### config.mk
export PLATFORM = ihp-sg13g2
export DESIGN_NAME = seven_seg_scan_ctrl
export DESIGN_NICKNAME = d
export VERILOG_FILES = /design/src/rtl/seven_seg_pkg.sv /design/src/rtl/seven_seg_decoder.sv /design/src/rtl/seven_seg_scan_ctrl.sv
export SDC_FILE = /design/constraint.sdc
export NUM_CORES = 1
export LEC_CHECK = 0
export BUFFER_PORTS_ARGS = -buffer_cell sg13g2_buf_2
export CAP_MARGIN = 25
export CORE_UTILIZATION = 60
export CTS_CLUSTER_DIAMETER = 200
export DETAILED_ROUTE_END_ITERATION = 16
export MAX_ROUTING_LAYER = Metal4
export PLACE_DENSITY = 0.95
export SYNTH_ARGS = -nofsm -noshare
export SYNTH_HDL_FRONTEND = slang
export SYNTH_SLANG_ARGS = --single-unit
### constraint.sdc
create_clock -name clk -period 2.3 [get_ports clk]
set_clock_uncertainty 0.05 [all_clocks]
set_input_delay 0.115 -clock clk [delete_from_list [all_inputs] [get_ports clk]]
set_output_delay 0.115 -clock clk [all_outputs]
set_load 0.01 [all_outputs]
### src/rtl/seven_seg_pkg.sv
// Shared types and hex-to-segment table for the 7-segment scan controller.
package seven_seg_pkg;

    typedef enum logic [1:0] {
        IDLE,
        BLANK,
        DRIVE
    } scan_state_t;

    localparam logic [6:0] SEG_0 = 7'h3F;
    localparam logic [6:0] SEG_1 = 7'h06;
    localparam logic [6:0] SEG_2 = 7'h5B;
    localparam logic [6:0] SEG_3 = 7'h4F;
    localparam logic [6:0] SEG_4 = 7'h66;
    localparam logic [6:0] SEG_5 = 7'h6D;
    localparam logic [6:0] SEG_6 = 7'h7D;
    localparam logic [6:0] SEG_7 = 7'h07;
    localparam logic [6:0] SEG_8 = 7'h7F;
    localparam logic [6:0] SEG_9 = 7'h6F;
    localparam logic [6:0] SEG_A = 7'h77;
    localparam logic [6:0] SEG_B = 7'h7C;
    localparam logic [6:0] SEG_C = 7'h39;
    localparam logic [6:0] SEG_D = 7'h5E;
    localparam logic [6:0] SEG_E = 7'h79;
    localparam logic [6:0] SEG_F = 7'h71;

    function automatic logic [6:0] hex_to_seg(input logic [3:0] v);
        logic [6:0] s;
        case (v)
            4'h0:    s = SEG_0;
            4'h1:    s = SEG_1;
            4'h2:    s = SEG_2;
            4'h3:    s = SEG_3;
            4'h4:    s = SEG_4;
            4'h5:    s = SEG_5;
            4'h6:    s = SEG_6;
            4'h7:    s = SEG_7;
            4'h8:    s = SEG_8;
            4'h9:    s = SEG_9;
            4'hA:    s = SEG_A;
            4'hB:    s = SEG_B;
            4'hC:    s = SEG_C;
            4'hD:    s = SEG_D;
            4'hE:    s = SEG_E;
            default: s = SEG_F;
        endcase
        return s;
    endfunction

endpackage

### src/rtl/seven_seg_decoder.sv
// Digit value to segment pattern; bit 4 set blanks the digit.
module seven_seg_decoder
    import seven_seg_pkg::*;
(
    input  logic [4:0] digit,
    output logic [6:0] seg
);

    always_comb begin
        seg = 7'h00;
        if (!digit[4]) seg = hex_to_seg(digit[3:0]);
    end

endmodule

### src/rtl/seven_seg_scan_ctrl.sv
// Scan scheduler: blank gap, per-slot dimming and double-buffered digits.
module seven_seg_scan_ctrl
    import seven_seg_pkg::*;
#(
    parameter int NUM_DIGITS   = 4,
    parameter int DWELL_CYCLES = 1024,
    parameter int BLANK_CYCLES = 16,
    parameter int CNT_W        = 16
) (
    input  logic                          clk,
    input  logic                          reset_n,
    input  logic                          enable,
    input  logic                          wr_en,
    input  logic [$clog2(NUM_DIGITS)-1:0] wr_addr,
    input  logic [4:0]                    wr_data,
    input  logic [3:0]                    bright,
    output logic [6:0]                    seg_out,
    output logic [NUM_DIGITS-1:0]         dig_sel,
    output logic [6:0]                    seg_oeb,
    output logic                          frame_done
);

    localparam int AW = $clog2(NUM_DIGITS);
    localparam logic [AW:0]      N_EXT      = (AW+1)'(NUM_DIGITS);
    localparam logic [AW-1:0]    LAST_IDX   = AW'(NUM_DIGITS - 1);
    localparam logic [CNT_W-1:0] BLANK_LAST = CNT_W'(BLANK_CYCLES - 1);
    localparam logic [CNT_W-1:0] DWELL_LAST = CNT_W'(DWELL_CYCLES - 1);

    scan_state_t      state, state_n;
    logic [CNT_W-1:0] cnt, cnt_n;
    logic [AW-1:0]    idx, idx_n;
    logic             load, frame_end;

    logic [4:0]       shadow [NUM_DIGITS];
    logic [4:0]       active [NUM_DIGITS];
    logic [3:0]       bright_q;
    logic [6:0]       dec_seg;
    logic [CNT_W:0]   lit_len;
    logic             wr_hit;

    assign wr_hit  = wr_en && ({1'b0, wr_addr} < N_EXT);
    assign lit_len = (CNT_W+1)'((32'(bright_q) + 32'd1) * 32'(DWELL_CYCLES / 16));

    seven_seg_decoder u_dec (
        .digit (active[idx]),
        .seg   (dec_seg)
    );

    always_ff @(posedge clk or negedge reset_n) begin
        if (!reset_n) begin
            state <= IDLE;
            cnt   <= '0;
            idx   <= '0;
        end else begin
            state <= state_n;
            cnt   <= cnt_n;
            idx   <= idx_n;
        end
    end

    always_comb begin
        state_n   = state;
        cnt_n     = cnt + 1'b1;
        idx_n     = idx;
        load      = 1'b0;
        frame_end = 1'b0;
        unique case (state)
            IDLE: begin
                cnt_n = '0;
                if (enable) begin
                    state_n = BLANK;
                    idx_n   = '0;
                    load    = 1'b1;
                end
            end
            BLANK: begin
                if (cnt == BLANK_LAST) begin
                    state_n = DRIVE;
                    cnt_n   = '0;
                end
            end
            DRIVE: begin
                if (cnt == DWELL_LAST) begin
                    cnt_n = '0;
                    if (idx == LAST_IDX) begin
                        frame_end = 1'b1;
                        load      = 1'b1;
                        idx_n     = '0;
                        state_n   = enable ? BLANK : IDLE;
                    end else if (enable) begin
                        idx_n   = idx + 1'b1;
                        state_n = BLANK;
                    end else begin
                        idx_n   = '0;
                        state_n = IDLE;
                    end
                end
            end
            default: state_n = IDLE;
        endcase
    end

    // Writes in the copy cycle are forwarded so they are not lost for a frame.
    always_ff @(posedge clk or negedge reset_n) begin
        if (!reset_n) begin
            for (int i = 0; i < NUM_DIGITS; i++) begin
                shadow[i] <= 5'h10;
                active[i] <= 5'h10;
            end
            bright_q <= 4'hF;
        end else begin
            if (wr_hit) shadow[wr_addr] <= wr_data;
            if (load) begin
                for (int i = 0; i < NUM_DIGITS; i++) begin
                    active[i] <= (wr_hit && wr_addr == AW'(i)) ? wr_data : shadow[i];
                end
                bright_q <= bright;
            end
        end
    end

    always_ff @(posedge clk or negedge reset_n) begin
        if (!reset_n) begin
            seg_out    <= 7'h00;
            dig_sel    <= '0;
            seg_oeb    <= 7'h7F;
            frame_done <= 1'b0;
        end else begin
            frame_done <= frame_end;
            unique case (state)
                BLANK: begin
                    seg_out <= 7'h00;
                    dig_sel <= '0;
                    seg_oeb <= 7'h00;
                end
                DRIVE: begin
                    seg_out <= ({1'b0, cnt} < lit_len) ? dec_seg : 7'h00;
                    dig_sel <= NUM_DIGITS'(1) << idx;
                    seg_oeb <= 7'h00;
                end
                default: begin
                    seg_out <= 7'h00;
                    dig_sel <= '0;
                    seg_oeb <= 7'h7F;
                end
            endcase
        end
    end

endmodule
==> impl_metrics.yaml, run 1 <==
finish:
  n_antenna_cell: 0
  nets: 378
  drive_gt1_frac: 0.170
  design_area_sq_um: 7200
  syn2layout_area_growth_pct: 13.5
synthesis:
  synth_mux_area_frac: 0.144
  synth_fp_nets: 310
  netlist_instances: 295
  synth_compound_area_frac: 0.0489
  synth-simple-area-share: 0.137
  synthXorXnorAreaFrac: 0.0343
  synth_area_sq_um: 6340
  synth_comb_area_leader: "multiplexers"
  synth_flop_cell: "dfrbpq_1"
  yosys_register_bits: 77
  ys_seq_area_frac: 0.595
  synth_top_area_frac: 0.595
  syn_avg_cell_area_sq_um: 21.5
  synth_cell_type_count: 29
  yosysTopAreaCell: "dfrbpq_1"
  ys_warn_count: 1
  synth_area_leaders: "dfrbpq_1 59%, mux2_1 8.3%, nor2_1 4.3%, mux2_2 3.1%, mux4_1 3.0%"
worst_setup_path:
  path_max_fanout: 8
  cp_slowest_cell: "nor4_2"
  end_kind: "register"
  cp_common_cell: "buf_1"
  path_class: "register to register"
  critPathRequiredTime_ns: 2.46
  arrival_ns: 2.11
  cpPeakStageDelay_ns: 0.35
  crit_chain: "nand4_1 > nor4_2 > a21o_1 > buf_1 > buf_1 > nor2_1 > a21oi_1"
  start_kind: "register"
timing:
  rsz0062_at_grt: "false"
  fin_crit_sh: 0.848
  setup_tns_ns: 0
  tightest_slew_ns: 0.556
  fmax_mhz: 513
  report.final.slew_viol_count: 0
  hold_viol: 0
  slew_headroom: 0.778
  setup_viol: 0
  setup_ws_ns: 0.349
  drv_fanout: 1
  min_period_ns: 1.95
clock_tree:
  clk_path_buf_depth: 2
  clkLatencyLatePin_ns: 0.33
  cts_max_level: 4
  cts_buffers: 17
  clockRootBuffer: "buf_4"
  clock_sinks: 77
  clk_pin_slew_ns: 0.03
  cts_tree: "done"
drt:
  initialDrtViolationCount: 134
  drtAntennaViolNets: 0
  dr.pass1.iters: 5
  wl_microns: 10100
  vias: 2412
  post_drt_wl_per_cell_microns: 27.9
  remaining_drc_errors: 0
  viasPerCell: 6.63
floorplan:
  start_util: 0.631
  die_x_microns: 138
  dieArea_sq_um: 19000
  die_h_microns: 138
  rows: 26
  tapCellCount: 0
  ios: 34
  core_sq_um: 10000
placed_design:
  gp_congestion: 0.655
  place_ws_ns: 0.378
  dp_hpwl_microns: 7060
  portBuffers: 33
  dpl-instance-area_sq_um: 6610
global_route:
  overflow: 0
  grt_pass1_vias: 2448
  antenna_found_initial: 0
  grt_max_degree: 17
  grt_util_all_layers: 0.109
  grt_pass1_wl_microns: 16500
power_and_ir_drop:
  total_power_mw: 4.09
  peakVddDrop_uv: 5070
  p_leak_nw: 236
  p_per_area_nw_per_um2: 569
status:
  violations: "max-fanout violations"
  status: "finished, violations left"
hold_path:
  hold_path.class: "input pin to register"
flow_run:
  drv_cap: 0
[timing repair]
action / CTS / global route
gates resized for setup: 0 / 0
endpoints found under the hold margin: 26 / 0
hold buffers: 11 / 0
setup buffers: 0 / 0
[cell usage in the layout, fill, tap and decap left out, types with 8 or more instances in the layout]
cell and instances:
dfrbpq_1 77, nor2_1 38, buf_2 34, mux2_1 29, buf_1 21, nand2_1 20
buf_8 16, inv_1 14, dlygate4sd3_1 11, xor2_1 10, a21oi_1 10, mux2_2 10
nor3_1 8, o21ai_1 8
[per-layer routing]
metal	track usage	routed length [microns]
Metal2	0.216	5620
Metal3	0.110	4130
Metal4	0.00171	383
Metal5	-	0
[critical path: cells and delay by family, from the launching register on]
kind                   cells  cell delay, ns
buffers and inverters      2            0.45
AO/OA/AOI/OAI              2            0.40
AND/OR/NAND/NOR            3            0.71
flip-flops                 1            0.22
[sequential cells by signal (all words and copies together) (netlist names)]
signal      count
seg_out         7
frame_done      1
active         20
bright_q        4
dig_sel         4
cnt            16
state           2
idx             2
seg_oeb         1
shadow         20
[layout make-up]
| type | count | area (sq um) |
|---|---|---|
| clock buffer | 17 | 392 |
| clock inverter | 3 | 16.3 |
| fill | 393 | 2850 |
| inverter | 11 | 59.9 |
| multi-input combinational | 190 | 2320 |
| sequential | 77 | 3770 |
| timing repair buffer | 66 | 640 |
[logic make-up (layout without fill, tap and decap cells)]
group / Yosys count / count (layout)
flip-flops: 77 / 77
XOR/XNOR: 15 / 15
AO/OA/AOI/OAI: 29 / 29
buffers and inverters: 28 / 97
AND/OR/NAND/NOR: 102 / 102
multiplexers: 44 / 44
[power breakdown]
part	internal, mW	total [mW]	switching, mW
Clock	0.527	0.855	0.327
Combinational	0.428	0.852	0.423
Sequential	2.25	2.39	0.131
Total	3.21	4.09	0.882
[metrics by stage]
step	hold slack [ns]	util	cells
global placement	0.199	0.658	333
CTS	0.116	0.716	364
finish	0.119	0.716	364
global route	0.112	0.716	364
floorplan	0.137	-	295
detailed placement	0.198	0.658	333
[synthesized netlist by cell type, types with 2 or more instances]
cell and count:
dfrbpq_1 77, nor4_1 4, buf_1 14, a21oi_1 10, a21o_1 3, mux2_2 10
xor2_1 10, nand4_1 6, nor2_1 38, mux4_1 5, inv_1 11, nand2_1 20
a221oi_1 6, nand3_1 7, nor2b_1 4, and2_1 4, xnor2_1 5, a22oi_1 2
nor3_1 8, o21ai_1 8, buf_8 2, and4_1 2, mux2_1 29, nand2b_1 3
or2_1 3
[worst paths after layout]
path | start | to | slack (ns) | cells after the start
max | cnt[1] | bright_q[1] | 0.35 | 7
min | wr_en | shadow[4] | 0.12 | 3
max reg2reg | cnt[1] | bright_q[1] | 0.35 | 7
min reg2reg | active[19] | active[19] | 0.27 | 1
max in group asynchronous | reset_n | dig_sel[0] | 1.21 | 5
min in group asynchronous | reset_n | active[4] | 0.33 | 2
(Power assumes the default switching activity.)
==> inputs of run 2 (changes only) <==
--- a/config.mk
+++ b/config.mk
@@ -5,13 +5,14 @@
 export SDC_FILE = /design/constraint.sdc
 export NUM_CORES = 1
 export LEC_CHECK = 0
+export ABC_AREA = 1
 export BUFFER_PORTS_ARGS = -buffer_cell sg13g2_buf_2
 export CAP_MARGIN = 25
-export CORE_UTILIZATION = 60
+export CORE_UTILIZATION = 52
 export CTS_CLUSTER_DIAMETER = 200
 export DETAILED_ROUTE_END_ITERATION = 16
 export MAX_ROUTING_LAYER = Metal4
-export PLACE_DENSITY = 0.95
+export PLACE_DENSITY = 0.88
 export SYNTH_ARGS = -nofsm -noshare
 export SYNTH_HDL_FRONTEND = slang
 export SYNTH_SLANG_ARGS = --single-unit
==> constraint.sdc (replaced) <==
create_clock -name clk -period 1.7 [get_ports clk]
set_clock_uncertainty 0.05 [all_clocks]
set_input_delay 0.085 -clock clk [delete_from_list [all_inputs] [get_ports clk]]
set_output_delay 0.085 -clock clk [all_outputs]
set_load 0.01 [all_outputs]
==> run 2 against run 1 <==
Against the previous run: the run still ends with max-fanout violations unresolved; critical path depth grew 5; critical path type unchanged; synthesized cell count increased by 22%; hold slack got worse by 0.10 ns; sequential share of layout area decreased by 0.34 points; largest power group unchanged; critical endpoint is now active[7]; die area increased by 10%; routed wire length is 2.2% higher; power is 4.9% lower; clock-buffer cell count is the same; synthesized area fell by 1.6%; cell area is 0.71% higher.
==> impl_metrics.yaml, run 2 <==
placed_design:
  dp_hpwl_microns: 7710
  portBuffers: 33
  gp_congestion: 0.657
  place_ws_ns: 0.0438
clock_tree:
  cts_tree: "done"
  clk_path_buf_depth: 2
  cts_max_level: 4
  clkLatencyLatePin_ns: 0.33
  clockRootBuffer: "buf_4"
  clock_sinks: 77
  clk_pin_slew_ns: 0.03
  cts_buffers: 17
finish:
  reg_top3: "active (20), shadow (20), cnt (16)"
  nets: 458
  layout_commonest_cell: "dfrbpq_1"
  seqCellArea_sq_um: 3770
  drive_gt1_frac: 0.153
  n_antenna_cell: 0
  fill_cells: 534
  syn2layout_area_growth_pct: 16.1
  mostFrequentLayoutCells: "76 x dfrbpq_1, 58 x nand2_1, 53 x inv_1, 42 x o21ai_1, 40 x buf_2"
  multiInputGateArea_sq_um: 2000
worst_setup_path:
  worst-path-buf-inv: 3
  path_class: "register to register"
  arrival_ns: 1.79
  crit_chain: "nand2_2 > nor3_2 > nand4_1 > buf_2 > nor3_2 > nand2_2 > nor2_2 > nand2_2 > o21ai_1 > buf_4 > buf_1 > mux2_1"
  critPathRequiredTime_ns: 1.86
  start_kind: "register"
  cp_common_cell: "nand2_2"
  cpPeakStageDelay_ns: 0.20
  end_kind: "register"
  cp_top_family: "simple AND/OR/NAND/NOR gates"
  path_max_fanout: 5
  cp_slowest_cell: "dfrbpq_1"
synthesis:
  synth_flop_cell: "dfrbpq_1"
  synth_area_leaders: "dfrbpq_1 60%, nand2_1 6.9%, o21ai_1 6.1%, inv_1 4.4%, nor2_1 4.1%"
  synth_top_area_frac: 0.604
  ys_warn_count: 1
  yosysTopAreaCell: "dfrbpq_1"
  yosys_register_bits: 77
  syn_avg_cell_area_sq_um: 17.4
  ys_seq_area_frac: 0.604
  netlist_instances: 359
  synthTopCellsByCount: "77 x dfrbpq_1, 59 x nand2_1, 50 x inv_1, 42 x o21ai_1, 35 x nor2_1"
  synth_area_sq_um: 6240
  synth_cell_type_count: 25
  synth_fp_nets: 374
  yosysMostFrequentCell: "dfrbpq_1"
status:
  violations: "max-fanout violations"
  status: "finished, violations left"
hold_path:
  hold_path.class: "input pin to register"
drt:
  wl_microns: 10400
  viasPerCell: 6.12
  post_drt_wl_per_cell_microns: 23.3
  drtAntennaViolNets: 0
  remaining_drc_errors: 0
  dr.pass1.iters: 4
  vias: 2716
  initialDrtViolationCount: 181
timing:
  tightest_slew_ns: 0.279
  setup_tns_ns: 0
  hold_viol: 0
  rsz0062_at_grt: "true"
  report.final.slew_viol_count: 0
  setup_viol: 0
  min_period_ns: 1.63
  setup_ws_ns: 0.0695
  fin_crit_sh: 0.959
  drv_fanout: 1
  slew_headroom: 0.889
  fmax_mhz: 613
floorplan:
  ios: 34
  die_x_microns: 145
  rows: 28
  start_util: 0.541
  die_h_microns: 145
  core_sq_um: 11500
  tapCellCount: 0
  dieArea_sq_um: 20900
global_route:
  grt_util_all_layers: 0.0990
  grt_pass1_vias: 2738
  overflow: 0
  antenna_found_initial: 0
  grt_pass1_wl_microns: 17000
  grt_max_degree: 17
power_and_ir_drop:
  p_leak_nw: 320
  p_per_area_nw_per_um2: 537
  pwr-share-seq: 0.658
  peakVddDrop_uv: 7220
  p_sw_mw: 0.568
  switching_share: 0.146
  intPower_mw: 3.32
  clkPwrFrac: 0.300
  combPwrFrac: 0.042
flow_run:
  drv_cap: 0
[run 2: cell types whose count changed after synthesis, sizes merged, moves of 5 or more]
cell,delta
a21oi,+6
inv,+39
mux2,-26
mux4,-5
nand2,+43
nor3,+6
o21ai,+34
xor2,-10
[run 2: repair_timing]
item                                    in CTS  in global routing
hold endpoints to repair                    27                  0
gates resized for setup                      0                  6
setup buffers                                0                  4
hold buffers                                14                  0
endpoints found under the setup margin       0                 16
[run 2: cells by family (layout without fill, tap and decap cells)]
kind of cell	after synthesis	after routing	share of synthesized area
and+or+nand+nor	135	135	0.176
DFF	77	77	0.604
AOI/OAI and AO/OA	68	68	0.104
buffers and inverters	65	150	0.0750
muxes	13	13	0.0378
xor gates and xnor gates	1	1	0.00233
[run 2: final timing paths]
kind	start	endpoint	slack, ns	cells after the start
worst max-delay path	cnt[1]	active[7]	0.07	12
worst min-delay path	wr_addr[1]	shadow[8]	0.02	4
worst max register to register	cnt[1]	active[7]	0.07	12
worst min register to register	cnt[0]	cnt[0]	0.22	1
max in group asynchronous	reset_n	active[8]	0.73	5
min in group asynchronous	reset_n	active[7]	0.29	2
[run 2: layout make-up]
type,count,area share
clock buffers,17,0.0541
repair buffers,80,0.109
inverters,50,0.0376
flip-flops and latches,77,0.521
clock inverters,3,0.00225
multi-input cells,217,0.277
[run 2: layer usage]
layer / vias to the layer above / global-route usage / wire, microns
Metal3: 80 / 0.0989 / 4090
Metal4: 0 / 0.00241 / 368
Metal1: 1399 / - / -
Metal5: - / - / 0
Metal2: 1237 / 0.196 / 5900
[run 2: worst reg2reg max path, stage by stage (launching register included)]
cell	delay (ns)
dfrbpq_1	0.20
nand2_2	0.08
nor3_2	0.10
nand4_1	0.12
buf_2	0.12
nor3_2	0.13
nand2_2	0.08
nor2_2	0.07
nand2_2	0.06
o21ai_1	0.09
buf_4	0.17
buf_1	0.10
mux2_1	0.17
[run 2: power by group through the flow]
| stage | clock network (mW) | logic, mW | registers (mW) |
|---|---|---|---|
| 6_report | 1.17 | 0.163 | 2.56 |
| 5_1_grt | 1.26 | 0.184 | 2.57 |
| 4_1_cts | 1.18 | 0.162 | 2.56 |
| 3_5_place_dp | 0 | 0.141 | 2.58 |
| 3_3_place_gp | 0 | 0.133 | 2.58 |
| 2_1_floorplan | 0 | 0.0678 | 2.58 |
[run 2: per-stage QoR]
stage	hold slack, ns	utilization	area [sq um]	power, mW	std cells
floorplan	0.107	-	6240	2.65	359
global placement	0.169	0.569	6560	2.72	406
detailed placement	0.170	0.569	6560	2.73	406
CTS	0.00952	0.624	7200	3.90	440
global route	0.0204	0.628	7250	4.01	444
finish	0.0184	0.628	7250	3.89	444
